**src/rtl/alu_sequencer_if.sv**
```systemverilog
// Command channel into the ALU sequencer: valid/ready handshake plus a
// register-to-register command (opcode, destination, two sources, count).
interface alu_sequencer_if #(
  parameter int unsigned AW = 3,
  parameter int unsigned CW = 4
) ();

  logic          cmd_valid;
  logic          cmd_ready;
  logic [4:0]    cmd_op;
  logic [AW-1:0] cmd_dst;
  logic [AW-1:0] cmd_srca;
  logic [AW-1:0] cmd_srcb;
  logic [CW-1:0] cmd_count;

  // Command issuer
  modport master (
    output cmd_valid,
    output cmd_op,
    output cmd_dst,
    output cmd_srca,
    output cmd_srcb,
    output cmd_count,
    input  cmd_ready
  );

  // Sequencer side
  modport slave (
    input  cmd_valid,
    input  cmd_op,
    input  cmd_dst,
    input  cmd_srca,
    input  cmd_srcb,
    input  cmd_count,
    output cmd_ready
  );

endinterface

```
**src/rtl/alu_sequencer.sv**
```systemverilog
// Command sequencer around a 16-bit combinational ALU. Holds the register
// file and the architectural flags, issues one command at a time, iterates
// shift/rotate ops with carry chaining, then writes the result back.
module alu_sequencer #(
  parameter int unsigned W    = 16,
  parameter int unsigned NREG = 8,
  parameter int unsigned AW   = 3,
  parameter int unsigned CW   = 4
) (
  input  logic          clk,
  input  logic          rst_n,
  alu_sequencer_if.slave cmd,
  input  logic          wr_en,
  input  logic [AW-1:0] wr_addr,
  input  logic [W-1:0]  wr_data,
  input  logic [AW-1:0] rd_addr,
  output logic [W-1:0]  rd_data,
  output logic [W-1:0]  alu_a,
  output logic [W-1:0]  alu_b,
  output logic [4:0]    alu_f,
  output logic          alu_cin,
  input  logic [W-1:0]  alu_result,
  input  logic [5:0]    alu_status,
  output logic [5:0]    flags,
  output logic          done,
  output logic          done_err
);

  localparam logic [1:0] StIdle = 2'd0;
  localparam logic [1:0] StExec = 2'd1;
  localparam logic [1:0] StWb   = 2'd2;

  // Flag bit positions
  localparam int unsigned FlC = 5;
  localparam int unsigned FlZ = 4;
  localparam int unsigned FlN = 3;
  localparam int unsigned FlV = 2;
  localparam int unsigned FlP = 1;
  localparam int unsigned FlA = 0;

  logic [1:0]    state_q, state_d;
  logic [4:0]    op_q, op_d;
  logic [AW-1:0] dst_q, dst_d;
  logic [W-1:0]  work_q, work_d;
  logic [W-1:0]  opb_q, opb_d;
  logic [CW-1:0] rem_q, rem_d;
  logic [5:0]    flags_q, flags_d;
  logic          err_q, err_d;
  logic [W-1:0]  regs_q [NREG];

  logic accept;

  function automatic logic is_arith(input logic [4:0] f);
    return (f == 5'b00001) || (f == 5'b00011) || (f[4:2] == 3'b001);
  endfunction

  function automatic logic is_logic(input logic [4:0] f);
    return f[4:2] == 3'b010;
  endfunction

  function automatic logic is_shift(input logic [4:0] f);
    return f[4:3] == 2'b10;
  endfunction

  assign accept = cmd.cmd_valid && (state_q == StIdle);

  // Next-state: command latch in IDLE, per-iteration ALU capture in EXEC
  always_comb begin
    state_d = state_q;
    op_d    = op_q;
    dst_d   = dst_q;
    work_d  = work_q;
    opb_d   = opb_q;
    rem_d   = rem_q;
    flags_d = flags_q;
    err_d   = err_q;
    case (state_q)
      StIdle: begin
        if (accept) begin
          op_d   = cmd.cmd_op;
          dst_d  = cmd.cmd_dst;
          // Regfile q values: a same-edge external write is not seen here
          work_d = regs_q[cmd.cmd_srca];
          opb_d  = regs_q[cmd.cmd_srcb];
          if (is_arith(cmd.cmd_op) || is_logic(cmd.cmd_op)) begin
            err_d   = 1'b0;
            rem_d   = CW'(1);
            state_d = StExec;
          end else if (is_shift(cmd.cmd_op)) begin
            err_d   = 1'b0;
            rem_d   = (cmd.cmd_count == '0) ? CW'(1) : cmd.cmd_count;
            state_d = StExec;
          end else begin
            // Illegal opcode: skip EXEC, flag the completion as an error
            err_d   = 1'b1;
            rem_d   = '0;
            state_d = StWb;
          end
        end
      end
      StExec: begin
        work_d = alu_result;
        rem_d  = rem_q - CW'(1);
        if (is_arith(op_q)) begin
          flags_d = alu_status;
        end else if (is_logic(op_q)) begin
          flags_d[FlC] = 1'b0;
          flags_d[FlZ] = alu_status[FlZ];
          flags_d[FlN] = alu_status[FlN];
          flags_d[FlV] = 1'b0;
          flags_d[FlP] = alu_status[FlP];
        end else if (is_shift(op_q)) begin
          // CF updates every step so multi-step RCL/RCR chain through carry
          flags_d[FlC] = alu_status[FlC];
          flags_d[FlZ] = alu_status[FlZ];
          flags_d[FlN] = alu_status[FlN];
          flags_d[FlP] = alu_status[FlP];
        end
        if (rem_q == CW'(1)) begin
          state_d = StWb;
        end
      end
      StWb: begin
        state_d = StIdle;
      end
      default: begin
        state_d = StIdle;
      end
    endcase
  end

  // Sequencer state registers
  always_ff @(posedge clk or negedge rst_n) begin
    if (!rst_n) begin
      state_q <= StIdle;
      op_q    <= '0;
      dst_q   <= '0;
      work_q  <= '0;
      opb_q   <= '0;
      rem_q   <= '0;
      flags_q <= '0;
      err_q   <= 1'b0;
    end else begin
      state_q <= state_d;
      op_q    <= op_d;
      dst_q   <= dst_d;
      work_q  <= work_d;
      opb_q   <= opb_d;
      rem_q   <= rem_d;
      flags_q <= flags_d;
      err_q   <= err_d;
    end
  end

  // Register file: external load, then writeback so WB wins on a collision
  always_ff @(posedge clk or negedge rst_n) begin
    if (!rst_n) begin
      for (int i = 0; i < NREG; i++) begin
        regs_q[i] <= '0;
      end
    end else begin
      if (wr_en) begin
        regs_q[wr_addr] <= wr_data;
      end
      if ((state_q == StWb) && !err_q) begin
        regs_q[dst_q] <= work_q;
      end
    end
  end

  // Outputs come straight from registers so ALU inputs are stable all cycle
  always_comb begin
    cmd.cmd_ready = (state_q == StIdle);
    rd_data       = regs_q[rd_addr];
    alu_a         = work_q;
    alu_b         = opb_q;
    alu_f         = op_q;
    alu_cin       = flags_q[FlC];
    flags         = flags_q;
    done          = (state_q == StWb);
    done_err      = (state_q == StWb) && err_q;
  end

endmodule

```
**src/flat_wrapper.sv**
```systemverilog
// flat-port wrapper written by rule: the top's interface ports become plain ports
module alu_sequencer_flat 
#(
  parameter int unsigned W    = 16,
  parameter int unsigned NREG = 8,
  parameter int unsigned AW   = 3,
  parameter int unsigned CW   = 4
)
  (clk, rst_n, wr_en, wr_addr, wr_data, rd_addr, rd_data, alu_a, alu_b, alu_f, alu_cin, alu_result, alu_status, flags, done, done_err, cmd_cmd_valid, cmd_cmd_op, cmd_cmd_dst, cmd_cmd_srca, cmd_cmd_srcb, cmd_cmd_count, cmd_cmd_ready);
  alu_sequencer_if #(.AW(AW), .CW(CW)) cmd_i ();
  input  logic clk;
  input  logic rst_n;
  input  logic wr_en;
  input  logic [AW-1:0] wr_addr;
  input  logic [W-1:0] wr_data;
  input  logic [AW-1:0] rd_addr;
  output logic [W-1:0] rd_data;
  output logic [W-1:0] alu_a;
  output logic [W-1:0] alu_b;
  output logic [4:0] alu_f;
  output logic alu_cin;
  input  logic [W-1:0] alu_result;
  input  logic [5:0] alu_status;
  output logic [5:0] flags;
  output logic done;
  output logic done_err;
  input wire logic [$bits(cmd_i.cmd_valid)-1:0] cmd_cmd_valid;
  input wire logic [$bits(cmd_i.cmd_op)-1:0] cmd_cmd_op;
  input wire logic [$bits(cmd_i.cmd_dst)-1:0] cmd_cmd_dst;
  input wire logic [$bits(cmd_i.cmd_srca)-1:0] cmd_cmd_srca;
  input wire logic [$bits(cmd_i.cmd_srcb)-1:0] cmd_cmd_srcb;
  input wire logic [$bits(cmd_i.cmd_count)-1:0] cmd_cmd_count;
  output wire logic [$bits(cmd_i.cmd_ready)-1:0] cmd_cmd_ready;
  assign cmd_i.cmd_valid = cmd_cmd_valid;
  assign cmd_i.cmd_op = cmd_cmd_op;
  assign cmd_i.cmd_dst = cmd_cmd_dst;
  assign cmd_i.cmd_srca = cmd_cmd_srca;
  assign cmd_i.cmd_srcb = cmd_cmd_srcb;
  assign cmd_i.cmd_count = cmd_cmd_count;
  assign cmd_cmd_ready = cmd_i.cmd_ready;
  alu_sequencer #(.W(W), .NREG(NREG), .AW(AW), .CW(CW)) u_core (.clk(clk), .rst_n(rst_n), .cmd(cmd_i), .wr_en(wr_en), .wr_addr(wr_addr), .wr_data(wr_data), .rd_addr(rd_addr), .rd_data(rd_data), .alu_a(alu_a), .alu_b(alu_b), .alu_f(alu_f), .alu_cin(alu_cin), .alu_result(alu_result), .alu_status(alu_status), .flags(flags), .done(done), .done_err(done_err));
endmodule
```
**config.mk**
```make
export PLATFORM = asap7
export DESIGN_NAME = alu_sequencer_flat
export DESIGN_NICKNAME = d
export VERILOG_FILES = /design/src/rtl/alu_sequencer_if.sv /design/src/rtl/alu_sequencer.sv /design/src/flat_wrapper.sv
export SDC_FILE = /design/constraint.sdc
export NUM_CORES = 1
export LEC_CHECK = 0
export ABC_AREA = 0
export ABC_CLOCK_PERIOD_IN_PS = 910
export BUFFER_PORTS_ARGS = -buffer_cell BUFx2_ASAP7_75t_R
export CORE_MARGIN = 1
export CORE_UTILIZATION = 45
export CORNER = WC
export DETAILED_ROUTE_END_ITERATION = 10
export GPL_ROUTABILITY_DRIVEN = 0
export PLACE_DENSITY = 0.65
export SETUP_SLACK_MARGIN = 50.0
export SLEW_MARGIN = 25
export SYNTH_ARGS = -nofsm -noshare
export SYNTH_HDL_FRONTEND = slang
export SYNTH_SLANG_ARGS = --single-unit
```
**constraint.sdc**
```tcl
# times in ps, capacitances in fF
create_clock -name clk -period 910 [get_ports clk]
set_input_delay 91 -clock clk [delete_from_list [all_inputs] [get_ports clk]]
set_output_delay 91 -clock clk [all_outputs]
set_load 2 [all_outputs]
```
# After elaboration in Yosys (flattened, before gate mapping)
# Cells that the tools add are included.
# totals
out_inout_bits	63
register_bits	181
input_bits	66
elab_cells	105
# op_classes
eq_ne	15
n_reduce_logical	22
mux	37
bitwise	5
addsub	1
order_cmp	7
# op_table
cell	n
$bwmux W128	2
$mux W128	2
$bmux W16 S3	3
$mux W16	9
$demux W16 S3	2
$pmux W16 S2	1
$ge A4 B4 Y1 const B	5
$not A3 Y4	5
$mux W4	4
$reduce_and A2 Y1	6
$eq A5 B1 Y1 const B	2
$eq A5 B2 Y1 const B	2
$lt A4 B1 Y1 const B	2
$mux W2	4
$pmux W4 S2	1
$eq A2 B2 Y1 const B	3
$eq A3 B1 Y1 const B	2
$eq A3 B2 Y1 const B	2
$mux W3	2
$logic_and A1 B1 Y1	5
$logic_or A1 B1 Y1	5
$mux W1	5
$mux W5	1
$eq A4 B1 Y1 const B	1
9 further kinds	11

# Logic depth before layout (Yosys ltp)
# Gate-level depths: netlist (run 1).
# depth
depth_word	9
mapped_depth	7
ltp_nobuf	4

# Least setup slack after synthesis (run 1)
# No wires, ideal clock.
# synth_path
path_kind	input port to output port
from	in rd_addr[0]
to	out rd_data[0]
setup_slack_ps	478.9
path_stages	6
t_required_ps	819.0
arrival_time_ps	340.1
n_path_buf	2
path_cell_list	BUFx2 -> BUFx2 -> NAND2x1 -> OA211x2 -> OR3x1 -> OA21x2
# synth_between
elab_chain_cells	4
# synth_rtl
element	line	rtl
start, declared	flat_wrapper.sv:16	input logic [AW-1:0] rd_addr;
$not A3 Y4 (not written as such)	alu_sequencer.sv:174	rd_data = regs_q[rd_addr];
$bmux W16 S3	alu_sequencer.sv:174	
$mux W16 (not written as such) (2 in a row)	alu_sequencer.sv:174	
end, declared	flat_wrapper.sv:17	output logic [W-1:0] rd_data;
# No other way between the ends. The select of a mux whose other input is x is not followed.

# Worst setup path after layout (run 1)
# layout_path
from	reg u_core.state_q[1]
to	reg u_core.work_q[11], in the netlist u_core.alu_a[11]
# layout_between
elab_chain_cells	4
word_cells_on_any_way	7
cone_classes	eq/ne (2); mux (1); reduce/logical (4)
# layout_rtl
element	line	rtl
start, declared	alu_sequencer.sv:41	logic [1:0] state_q, state_d;
start signal, assigned	alu_sequencer.sv:135	state_q <= StIdle;
start signal, assigned	alu_sequencer.sv:144	state_q <= state_d;
$logic_not A2 Y1	alu_sequencer.sv:65, alu_sequencer.sv:77	
$logic_and A1 B1 Y1	alu_sequencer.sv:65	assign accept = cmd.cmd_valid && (state_q == StIdle);
$ne A2 B1 Y1 (no source line)	n/a	
$reduce_and A2 Y1 (no source line)	n/a	
end signal, assigned	alu_sequencer.sv:147	work_q <= work_d;
end, declared	alu_sequencer.sv:44	logic [W-1:0] work_q, work_d;
# Several ways; a longest one is shown, not always the timed one.
# A chain may end at the register's enable or synchronous reset.

==> reports/qor.csv, run 1 <==
stage;metric;value;unit
outcome;status;completed;
setup_path;critPathTopFamily;buffers and inverters;
cts;numCtsBuffers;17;
routing;firstDrtPassIters;6;
placed_design;io_buffers;128;
grt;grt_pass1_wl;8.27;mm
routing;ant_nets;0;
cts;cts.path.max_buffers;2;
routing;via_count;16800;
timing;hold_viol;0;
die;dieArea;533;um2
setup_path;worstPathRequired;1009;ps
yosys;synthTopCellsByArea;DFFASRHQNx1 (34%), OA211x2 (14%), AOI21x1 (7.6%);
die;initial_utilization;0.457;
layout;final_cell_mix;OA211x2 (242), DFFASRHQNx1 (181), TIEHIx1 (181);
yosys;yosys.area.top_type;DFFASRHQNx1;
yosys;syn_inst;1582;
layout;num-nets-final;1847;
timing;clock.fmax;1600;MHz
cts;cts.htree.levels;4;
placed_design;pre_cts_slack;294;ps
cts;cts.clk_slew.worst_paths;28;ps
setup_path;crit_fanout;33;
layout;drive_gt1_frac;0.319;
timing;setup_violations;0;
routing;wl_per_cell;2.88;um
power;p_per_area;5170;nW/um2
cts;cts-root-buf;BUFx4;
timing;min_period;624;ps
layout;layout_commonest_cell;OA211x2;
layout;diodes;0;
cts;postCtsSetupBuffers;0;
layout;fillers;2392;
routing;drt_wl_total;5.62;mm
timing;finalCritPeriodShare;0.686;
setup_path;crit_chain;INVx2 > OR3x1 > BUFx3 > OR2x2 > OA21x2;
yosys;synth_flop_cell;DFFASRHQNx1;
yosys;yosysUniqueCellTypes;31;
die;die_height;23.1;um
setup_path;critPathLaunchType;flip-flop;
grt;grt_max_degree;80;
placed_design;hpwl;4.19;mm
power;p_leak;1920;nW
setup_path;cp-end-kind;flip-flop;
grt;grt_pass1_vias;13700;
setup_path;path_buf_inv;2;
yosys;ys_async_sr_fraction;1.00;
timing;finClkSkew;10.3;ps
cts;cts.sinks;181;
grt;overflow;0;
yosys;synth_area;200;um2
grt;globalRouteTotalUtil;0.124;
timing;final.setup.tns;0;ps
timing;tightest_slew;234;ps
yosys;synth_seq_cells;181;
setup_path;cp_slowest_cell;DFFASRHQNx1;
flow_run;drv_cap;0;
yosys;ys_warn_count;1;
routing;drc;0;
timing;rsz0062_at_grt;no;
power;ir_worst_vdd;2.50;mV
die;die_w;23.1;um
routing;via_per_inst;8.61;
timing;slew_viol_final;0;
setup_path;path_class;reg -> reg;
die;rows;77;
yosys;syn_avg_cell_area;0.127;um2
timing;timing.final.ws_setup;286;ps
setup_path;crit_arrival;724;ps
worst_hold_path;hp-class;in -> async;
layout;area_delta_synth_final;9.22;%
routing;drt_iter0_markers;492;
cts;clock_latency;134;ps
die;coreArea;438;um2
yosys;ys_seq_area_frac;0.343;
timing;slew_headroom;0.268;
yosys;yosys.area.top_type_share;0.343;
setup_path;critPathMaxStageDelay;163;ps
die;io_pins;129;
cts;tritoncts;built;
==> sequential cells by signal, indices dropped and copies added, names as in the netlist <==
signal / flops
u_core.flags: 6
u_core.dst_q: 3
u_core.err_q: 1
u_core.alu_a: 16
u_core.rem_q: 4
u_core.regs_q: 128
u_core.state_q: 2
u_core.alu_f: 5
u_core.alu_b: 16
==> kinds of logic after synthesis <==
group / share of synthesized area
compound gates: 0.342
buf+inv: 0.102
flops: 0.343
other cells: 0.000218
simple gates: 0.213
==> synth_stat cells (2+ instances only) <==
cell type	n
BUFx3	22
AOI21x1	131
NOR2x1	88
OR4x1	68
AND4x1	13
DFFASRHQNx1	181
BUFx4f	2
INVx2	4
OR5x1	37
AND3x1	8
AND2x2	19
OR3x1	52
OA211x2	242
OR2x2	33
AO32x1	6
INVx1	161
AO21x1	140
NAND2x1	136
BUFx6f	8
NAND2x2	3
AO221x1	16
BUFx2	134
OA31x2	16
OA21x2	55
==> repair_timing <==
action                    CTS  global route
resized for setup           0             0
hold endpoints to repair   80             2
hold buffers               10             2
==> power breakdown <==
group	leakage (nW)	total (mW)	switching, mW	internal, mW
registers	442	0.457	0.136	0.320
logic	1370	0.520	0.240	0.278
clock network	101	0.153	0.0751	0.0776
total	1920	1.13	0.451	0.676
==> worst reg2reg max path: stages (launching register included) <==
cell,delay [ps]
DFFASRHQNx1,163
INVx2,119
OR3x1,99
BUFx3,96
OR2x2,85
OA21x2,30
==> layer usage <==
metal  routed length [um]  part of all wire  vias up  track usage
M1                      -                 -     5895            -
M2                   2210              0.39     9378        0.337
M3                   2410              0.43     1425        0.215
M4                    923              0.16       79       0.0436
M5                     68             0.012        0       0.0191
M6                      0                 0        0            0
M7                      0                 0        -            0
==> path summary, 6_finish.rpt <==
kind | start | end | slack (ps) | cells past startpoint
worst max register to register | u_core.state_q[1]$_DFFE_PN0P_ | u_core.alu_a[11]$_DFFE_PN0P_ | 286 | 5
worst min register to register | u_core.flags[2]$_DFFE_PN0P_ | u_core.flags[2]$_DFFE_PN0P_ | 103 | 2
min in group clk | cmd_cmd_dst[2] | u_core.dst_q[2]$_DFFE_PN0P_ | 12 | 3
worst max-delay path | u_core.state_q[1]$_DFFE_PN0P_ | u_core.alu_a[11]$_DFFE_PN0P_ | 286 | 5
max in group asynchronous | rst_n | u_core.flags[2]$_DFFE_PN0P_ | 662 | 5
worst min-delay path | rst_n | u_core.regs_q[41]$_DFF_PN0_ | 8 | 3
==> through the flow <==
stage	std cells	total power, mW	instance area, um2	utilization	hold slack, ps
2_1_floorplan	1762	0.877	208	-	62.8
3_3_place_gp	1897	0.962	211	0.481	102
3_5_place_dp	1899	0.971	211	0.482	102
4_1_cts	1941	1.12	217	0.496	4.11
5_1_grt	1948	1.17	219	0.499	0.665
6_report	1948	1.13	219	0.499	7.64
==> final cells by class <==
class	instances	area, um2	share of cell area
clock inverters	11	1.33	0.00607
multi-input cells	1069	111	0.508
well taps	154	4.49	0.0205
repair buffers	166	13.8	0.0633
tie cells	181	7.92	0.0362
clock buffers	21	4.02	0.0184
inverters	165	7.28	0.0333
flip-flops and latches	181	68.6	0.314
Power figures use the tool's default switching activity.
==> run 2: changes to the inputs <==
--- a/config.mk
+++ b/config.mk
@@ -6,14 +6,14 @@
 export NUM_CORES = 1
 export LEC_CHECK = 0
 export ABC_AREA = 0
-export ABC_CLOCK_PERIOD_IN_PS = 910
+export ABC_CLOCK_PERIOD_IN_PS = 500
 export BUFFER_PORTS_ARGS = -buffer_cell BUFx2_ASAP7_75t_R
 export CORE_MARGIN = 1
 export CORE_UTILIZATION = 45
 export CORNER = WC
 export DETAILED_ROUTE_END_ITERATION = 10
 export GPL_ROUTABILITY_DRIVEN = 0
-export PLACE_DENSITY = 0.65
+export PLACE_DENSITY = 0.67
 export SETUP_SLACK_MARGIN = 50.0
 export SLEW_MARGIN = 25
 export SYNTH_ARGS = -nofsm -noshare
==> constraint.sdc (replaced) <==
# times in ps, capacitances in fF
create_clock -name clk -period 500 [get_ports clk]
set_input_delay 50 -clock clk [delete_from_list [all_inputs] [get_ports clk]]
set_output_delay 50 -clock clk [all_outputs]
set_load 2 [all_outputs]
==> run 2 against run 1 <==
Effect of this change: flip-flop and latch count unchanged; count of clock-buffer cells in the layout unchanged; combinational power increased by 140%; register-to-register slack got worse by 250 ps; setup slack got worse by 260 ps; clock skew decreased by 0.23 ps; core utilization increased by 3.8 points; worst hold slack got worse by 2.7 ps; cell count increased by 10%.
==> reports/qor.csv, run 2 (synthesis gave the netlist of run 1 again) <==
stage;metric;value;unit;change
outcome;status;completed;;
power;ir_worst_vdd;4.99;mV;+100%
cts;numCtsBuffers;17;;unchanged
cts;tritoncts;built;;
worst_hold_path;hp-class;in -> async;;
setup_path;r2r_slack;39;ps;-247 ps
layout;fillers;2292;;-4.2%
setup_path;path_class;reg -> out;;
setup_path;cp_slowest_cell;DFFASRHQNx1;;
die;die_height;23.1;um;unchanged
timing;hold_viol;0;;unchanged
grt;overflow;0;;unchanged
timing;clock.fmax;2090;MHz;
setup_path;path_buf_inv;2;;unchanged
setup_path;r2r_end;u_core.regs_q[54]$_DFF_PN0_;;
grt;grt_max_degree;57;;-29%
timing;final.setup.tns;0;ps;unchanged
layout;largest_register_ff_count;128;;unchanged
die;die_w;23.1;um;unchanged
layout;fin_util;0.537;;+0.0379
routing;ant_nets;0;;unchanged
setup_path;reg2reg_depth;4;;-1
die;coreArea;438;um2;unchanged
layout;diodes;0;;unchanged
placed_design;io_buffers;128;;unchanged
grt;globalRouteTotalUtil;0.134;;+0.00955
cts;cts.sinks;181;;unchanged
layout;top_register;u_core.regs_q;;
timing;min_period;479;ps;
power;p_leak;2170;nW;+13%
die;rows;77;;unchanged
routing;firstDrtPassIters;4;;-2
die;initial_utilization;0.457;;unchanged
grt;grt_pass1_vias;14900;;+8.5%
layout;instances_no_fill;2145;;+10%
placed_design;hpwl;4.29;mm;+2.2%
routing;drc;0;;unchanged
routing;wl_per_cell;2.89;um;+0.14%
cts;cts.path.max_buffers;2;;unchanged
timing;slew_headroom;0.282;;+0.0139
cts;cts-root-buf;BUFx4;;
timing;finalCritPeriodShare;0.958;;
setup_path;worstPathRequired;450;ps;-559 ps
timing;finClkSkew;10.0;ps;-0.228 ps
timing;tightest_slew;230;ps;-4.45 ps
setup_path;critPathLaunchType;flip-flop;;
timing;slew_viol_final;0;;unchanged
layout;layout_commonest_cell;BUFx2;;
setup_path;r2r_start;u_core.dst_q[0]$_DFFE_PN0P_;;
layout;final_cell_mix;BUFx2 (301), OA211x2 (242), DFFASRHQNx1 (181), TIEHIx1 (181), INVx1 (156);;
setup_path;cp-end-kind;primary output;;
setup_path;crit_arrival;429;ps;-294 ps
timing;rsz0062_at_grt;yes;;
power;p_per_area;9500;nW/um2;+84%
cts;cts.clk_slew.worst_paths;28;ps;about the same
setup_path;crit_fanout;3;;-91%
power;power;2.23;mW;+98%
layout;num-nets-final;2044;;+11%
die;dieArea;533;um2;unchanged
die;io_pins;129;;unchanged
flow_run;drv_cap;0;;unchanged
grt;grt_pass1_wl;8.87;mm;+7.2%
setup_path;critPathMaxStageDelay;102;ps;-61 ps
cts;clock_latency;134;ps;about the same
setup_path;critPathTopFamily;flip-flops;;
layout;area_delta_synth_final;17.5;%;
layout;drive_gt1_frac;0.392;;+0.0729
setup_path;crit_chain;INVx1 > OA211x2 > OR3x1 > OA21x2 > BUFx6f;;
routing;drt_iter0_markers;678;;+38%
timing;whs;4.98;ps;-2.66 ps
routing;drt_wl_total;6.20;mm;+10%
timing;setup_violations;0;;unchanged
routing;via_count;18100;;+7.8%
cts;cts.htree.levels;4;;unchanged
placed_design;placed_cells;1941;;+2.2%
routing;via_per_inst;8.43;;-2.1%
[run 2: cell count changes in the layout (fill, tap and decap cells not counted), moves of 3 or more]
cell / before / now
BUFx2: 148 / 301
BUFx6f: 2 / 32
BUFx3: 4 / 12
OR5x2: 0 / 6
INVx1: 161 / 156
INVx2: 4 / 9
BUFx5: 6 / 10
OR4x1: 68 / 65
OR4x2: 0 / 3
OR5x1: 37 / 34
[run 2: repair_timing]
item                       CTS  global route
pin swaps                   42            25
gates cloned                 0             4
setup buffers               77            20
hold buffers                57            14
setup endpoints to repair  125            74
hold endpoints to repair    93            14
[run 2: worst max-delay path by stage]
stage	slack, ps	cells after the start	to	from
detailed placement	27	4	u_core.regs_q[6]$_DFF_PN0_	u_core.dst_q[2]$_DFFE_PN0P_
global route	6	5	rd_data[0]	u_core.regs_q[80]$_DFF_PN0_
global placement	32	5	u_core.regs_q[25]$_DFF_PN0_	wr_addr[2]
floorplan	99	5	u_core.regs_q[22]$_DFF_PN0_	u_core.state_q[1]$_DFFE_PN0P_
finish	21	5	rd_data[6]	u_core.regs_q[22]$_DFF_PN0_
CTS	8	4	done	u_core.state_q[1]$_DFFE_PN0P_
[run 2: report_power, final]
group	leakage (nW)	internal [mW]	total, mW	switching, mW
Combinational	1620	0.621	1.25	0.624
Clock	102	0.142	0.282	0.139
Sequential	442	0.582	0.705	0.123
Total	2170	1.35	2.23	0.886
[run 2: cell type report]
class                           count  area, um2  share of cell area
Tap cell                          154       4.49              0.0191
Sequential cell                   181       68.6               0.292
Multi-Input combinational cell   1072        112               0.475
Clock inverter                     11       1.30             0.00552
Timing Repair Buffer              360       29.9               0.127
Inverter                          165       7.35              0.0312
Tie cell                          181       7.92              0.0337
Clock buffer                       21       4.05              0.0172
[run 2: worst min-delay path: stages]
cell    delay [ps]
BUFx2           19
BUFx2           23
BUFx8           35
BUFx6f          55
[run 2: routing by layer]
| layer | routed length (um) | global-route usage | part of all wire | vias to the layer above |
|---|---|---|---|---|
| M4 | 1220 | 0.0567 | 0.20 | 125 |
| M6 | 4 | 0 | 0.00065 | 0 |
| M7 | 0 | 0 | 0 | - |
| M3 | 2650 | 0.233 | 0.43 | 1808 |
| M1 | - | - | - | 6301 |
| M2 | 2220 | 0.354 | 0.36 | 9838 |
| M5 | 109 | 0.0186 | 0.018 | 9 |
[run 2: metrics by stage]
stage | area [um2] | setup slack (ps)
final | 235 | 20.9
after floorplan | 208 | 98.7
after global placement | 215 | 31.9
after global routing | 235 | 5.64
after CTS | 231 | 8.33
after detailed placement | 215 | 27.4
==> run 3: changes to the inputs <==
--- a/config.mk
+++ b/config.mk
@@ -13,6 +13,7 @@
 export CORNER = WC
 export DETAILED_ROUTE_END_ITERATION = 10
 export GPL_ROUTABILITY_DRIVEN = 0
+export MAX_ROUTING_LAYER = M5
 export PLACE_DENSITY = 0.67
 export SETUP_SLACK_MARGIN = 50.0
 export SLEW_MARGIN = 25
==> run 3 against run 2 <==
Effect of this change: highest routed layer is now M5; count of clock-buffer cells in the layout increased by 1; setup slack got worse by 7.7 ps; register-to-register slack about the same; sequential share of layout area up 0.13 points; clock power shrank 7%; core utilization fell by 0.23 points; cell count is 0.56% lower.
==> reports/qor.csv, run 3 (synthesis gave the netlist of run 1 again) <==
stage;metric;value;unit;change
grt;grt_max_degree;64;;+12%
power;p_sw_frac;0.394;;-0.00262
routing;drc;0;;unchanged
die;dieArea;533;um2;unchanged
die;coreArea;438;um2;unchanged
timing;timing.final.ws_setup;13.1;ps;-7.71 ps
grt;use_m4;0.0497;;-0.00705
cts;cts.htree.levels;4;;unchanged
die;die_w;23.1;um;unchanged
die;initial_utilization;0.457;;unchanged
setup_path;crit_chain;NAND2x1 > OA211x2 > AO21x1 > OA21x2 > BUFx6f;;
cts;clock_latency;134;ps;about the same
grt;grt.busiest_layer;M2;;
routing;ant_nets;0;;unchanged
grt;grt_pass1_wl;8.80;mm;-0.72%
cts;cts-root-buf;BUFx4;;
timing;finalCritPeriodShare;0.974;;+0.0154
routing;via_count;18000;;-0.55%
timing;rsz0062_at_grt;yes;;
cts;numCtsBuffers;17;;unchanged
flow_run;drv_cap;0;;unchanged
setup_path;crit_arrival;437;ps;+8 ps
die;die_height;23.1;um;unchanged
power;p_per_area;9390;nW/um2;-1.1%
cts;tritoncts;built;;
grt;grt_pass1_vias;14800;;-0.36%
setup_path;cp-end-kind;primary output;;
worst_hold_path;hp-class;in -> reg;;
layout;num-nets-final;2032;;-0.59%
worst_hold_path;min_from;wr_data[14];;
layout;instances_no_fill;2133;;-0.56%
setup_path;crit_fanout;4;;+1
placed_design;hpwl;4.31;mm;+0.55%
layout;drive_gt1_frac;0.389;;-0.00318
layout;area_delta_synth_final;17.0;%;
setup_path;r2r_start;u_core.state_q[1]$_DFFE_PN0P_;;
layout;diodes;0;;unchanged
setup_path;path_class;reg -> out;;
timing;slew_viol_final;0;;unchanged
timing;tightest_slew;224;ps;-6.29 ps
timing;min_period;487;ps;+7.71 ps
setup_path;critPathLaunchType;flip-flop;;
power;intPower;1.33;mW;-1.1%
timing;slew_headroom;0.302;;+0.0197
setup_path;critPathMaxStageDelay;111;ps;+9 ps
setup_path;worstPathRequired;450;ps;about the same
placed_design;placed_cells;1941;;unchanged
grt;globalRouteTotalUtil;0.173;;+0.0396
setup_path;r2r_slack;40;ps;about the same
grt;gr-usage-m3;0.231;;-0.00206
power;p_leak;2160;nW;-0.41%
routing;drt_wl_total;6.05;mm;-2.4%
cts;cts.path.max_buffers;2;;unchanged
setup_path;r2r_end;u_core.regs_q[125]$_DFF_PN0_;;
die;io_pins;129;;unchanged
outcome;status;completed;;
timing;finClkSkew;9.76;ps;-0.287 ps
routing;drt_iter0_markers;688;;+1.5%
layout;final_cell_mix;BUFx2 (291), OA211x2 (242), DFFASRHQNx1 (181), TIEHIx1 (181), INVx1 (157);;
setup_path;reg2reg_depth;6;;+2
placed_design;placed_area;215;um2;+0.10%
die;rows;77;;unchanged
cts;cts.clk_slew.worst_paths;29;ps;about the same
cts;cts.sinks;181;;unchanged
worst_hold_path;hold_depth;5;;
timing;setup_violations;0;;unchanged
power;p_sw;0.867;mW;-2.2%
setup_path;cp_slowest_cell;DFFASRHQNx1;;
power;ir_worst_vdd;4.64;mV;-7.0%
timing;hold_viol;0;;unchanged
power;p_clk_frac;0.120;;-0.006
layout;largest_register_ff_count;128;;unchanged
placed_design;pre_cts_slack;24.3;ps;-3.07 ps
timing;clock.fmax;2050;MHz;-1.6%
layout;top_register;u_core.regs_q;;
routing;firstDrtPassIters;5;;+1
routing;via_per_inst;8.43;;about the same
routing;wl_per_cell;2.83;um;-1.9%
layout;layout_commonest_cell;BUFx2;;
layout;stdcell_area;234;um2;-0.43%
placed_design;io_buffers;128;;unchanged
grt;overflow;0;;unchanged
power;seq_power_share;0.319;;+0.003
timing;final.setup.tns;0;ps;unchanged
grt;grtUsagem2;0.358;;+0.00451
power;pwr-share-comb;0.561;;+0.003
worst_hold_path;whs_endpoint;u_core.regs_q[14]$_DFF_PN0_;;
-- run 3: changes by cell type in the layout (fill, tap and decap cells not counted), moves of 3 or more --
cell and delta:
BUFx6f +9, BUFx2 -10, INVx3 +3, BUFx5 -5
BUFx10 -3
-- run 3: how the worst max path moves through the flow --
stage	startpoint	endpoint	slack (ps)	cells past startpoint
floorplan	u_core.state_q[1]$_DFFE_PN0P_	u_core.regs_q[22]$_DFF_PN0_	99	5
global placement	u_core.dst_q[2]$_DFFE_PN0P_	u_core.regs_q[8]$_DFF_PN0_	33	4
detailed placement	u_core.dst_q[2]$_DFFE_PN0P_	u_core.regs_q[7]$_DFF_PN0_	24	4
CTS	u_core.state_q[1]$_DFFE_PN0P_	done	7	4
global route	u_core.regs_q[83]$_DFF_PN0_	rd_data[3]	-2	5
finish	u_core.regs_q[83]$_DFF_PN0_	rd_data[3]	13	5
-- run 3: cell type report --
cell class	instances	area, um2
Clock inverter	10	1.11
Tap cell	154	4.49
Tie cell	181	7.92
Clock buffer	22	3.83
Multi-Input combinational cell	1069	111
Fill cell	2336	204
Timing Repair Buffer	351	29.5
Inverter	165	7.35
Sequential cell	181	68.6
-- run 3: power by group through the flow --
stage	Sequential (mW)	Combinational [mW]	Clock [mW]
final	0.702	1.23	0.263
after detailed placement	0.758	1.03	0
after global placement	0.755	1.02	0
after global routing	0.709	1.29	0.274
after CTS	0.701	1.19	0.262
after floorplan	0.718	0.876	0
-- run 3: timing repair --
item,CTS,global route
hold buffers,56,10
pin swaps,31,46
setup endpoints to repair,130,59
endpoints found under the hold margin,99,12
setup buffers,80,12
-- run 3: per-stage QoR --
stage / utilization / hold slack (ps) / power (mW)
finish: 0.535 / 5.04 / 2.20
global route: 0.535 / 0.0329 / 2.27
CTS: 0.528 / 0.547 / 2.15
detailed placement: 0.491 / 78.9 / 1.79
global placement: 0.491 / 79.6 / 1.77
floorplan: - / 21.8 / 1.59
-- run 3: metal layers --
metal  wire, um  up-vias
M2         2220     9772
M1            -     6265
M4         1170       86
M6            0        0
M5           78        0
M3         2580     1859
M7            0        -
-- run 3: worst max-delay path, delay by kind of cell (launching register included) --
family	cells	cell delay [ps]
flops	1	111
buf+inv	1	28
compound gates	3	144
simple gates	1	21
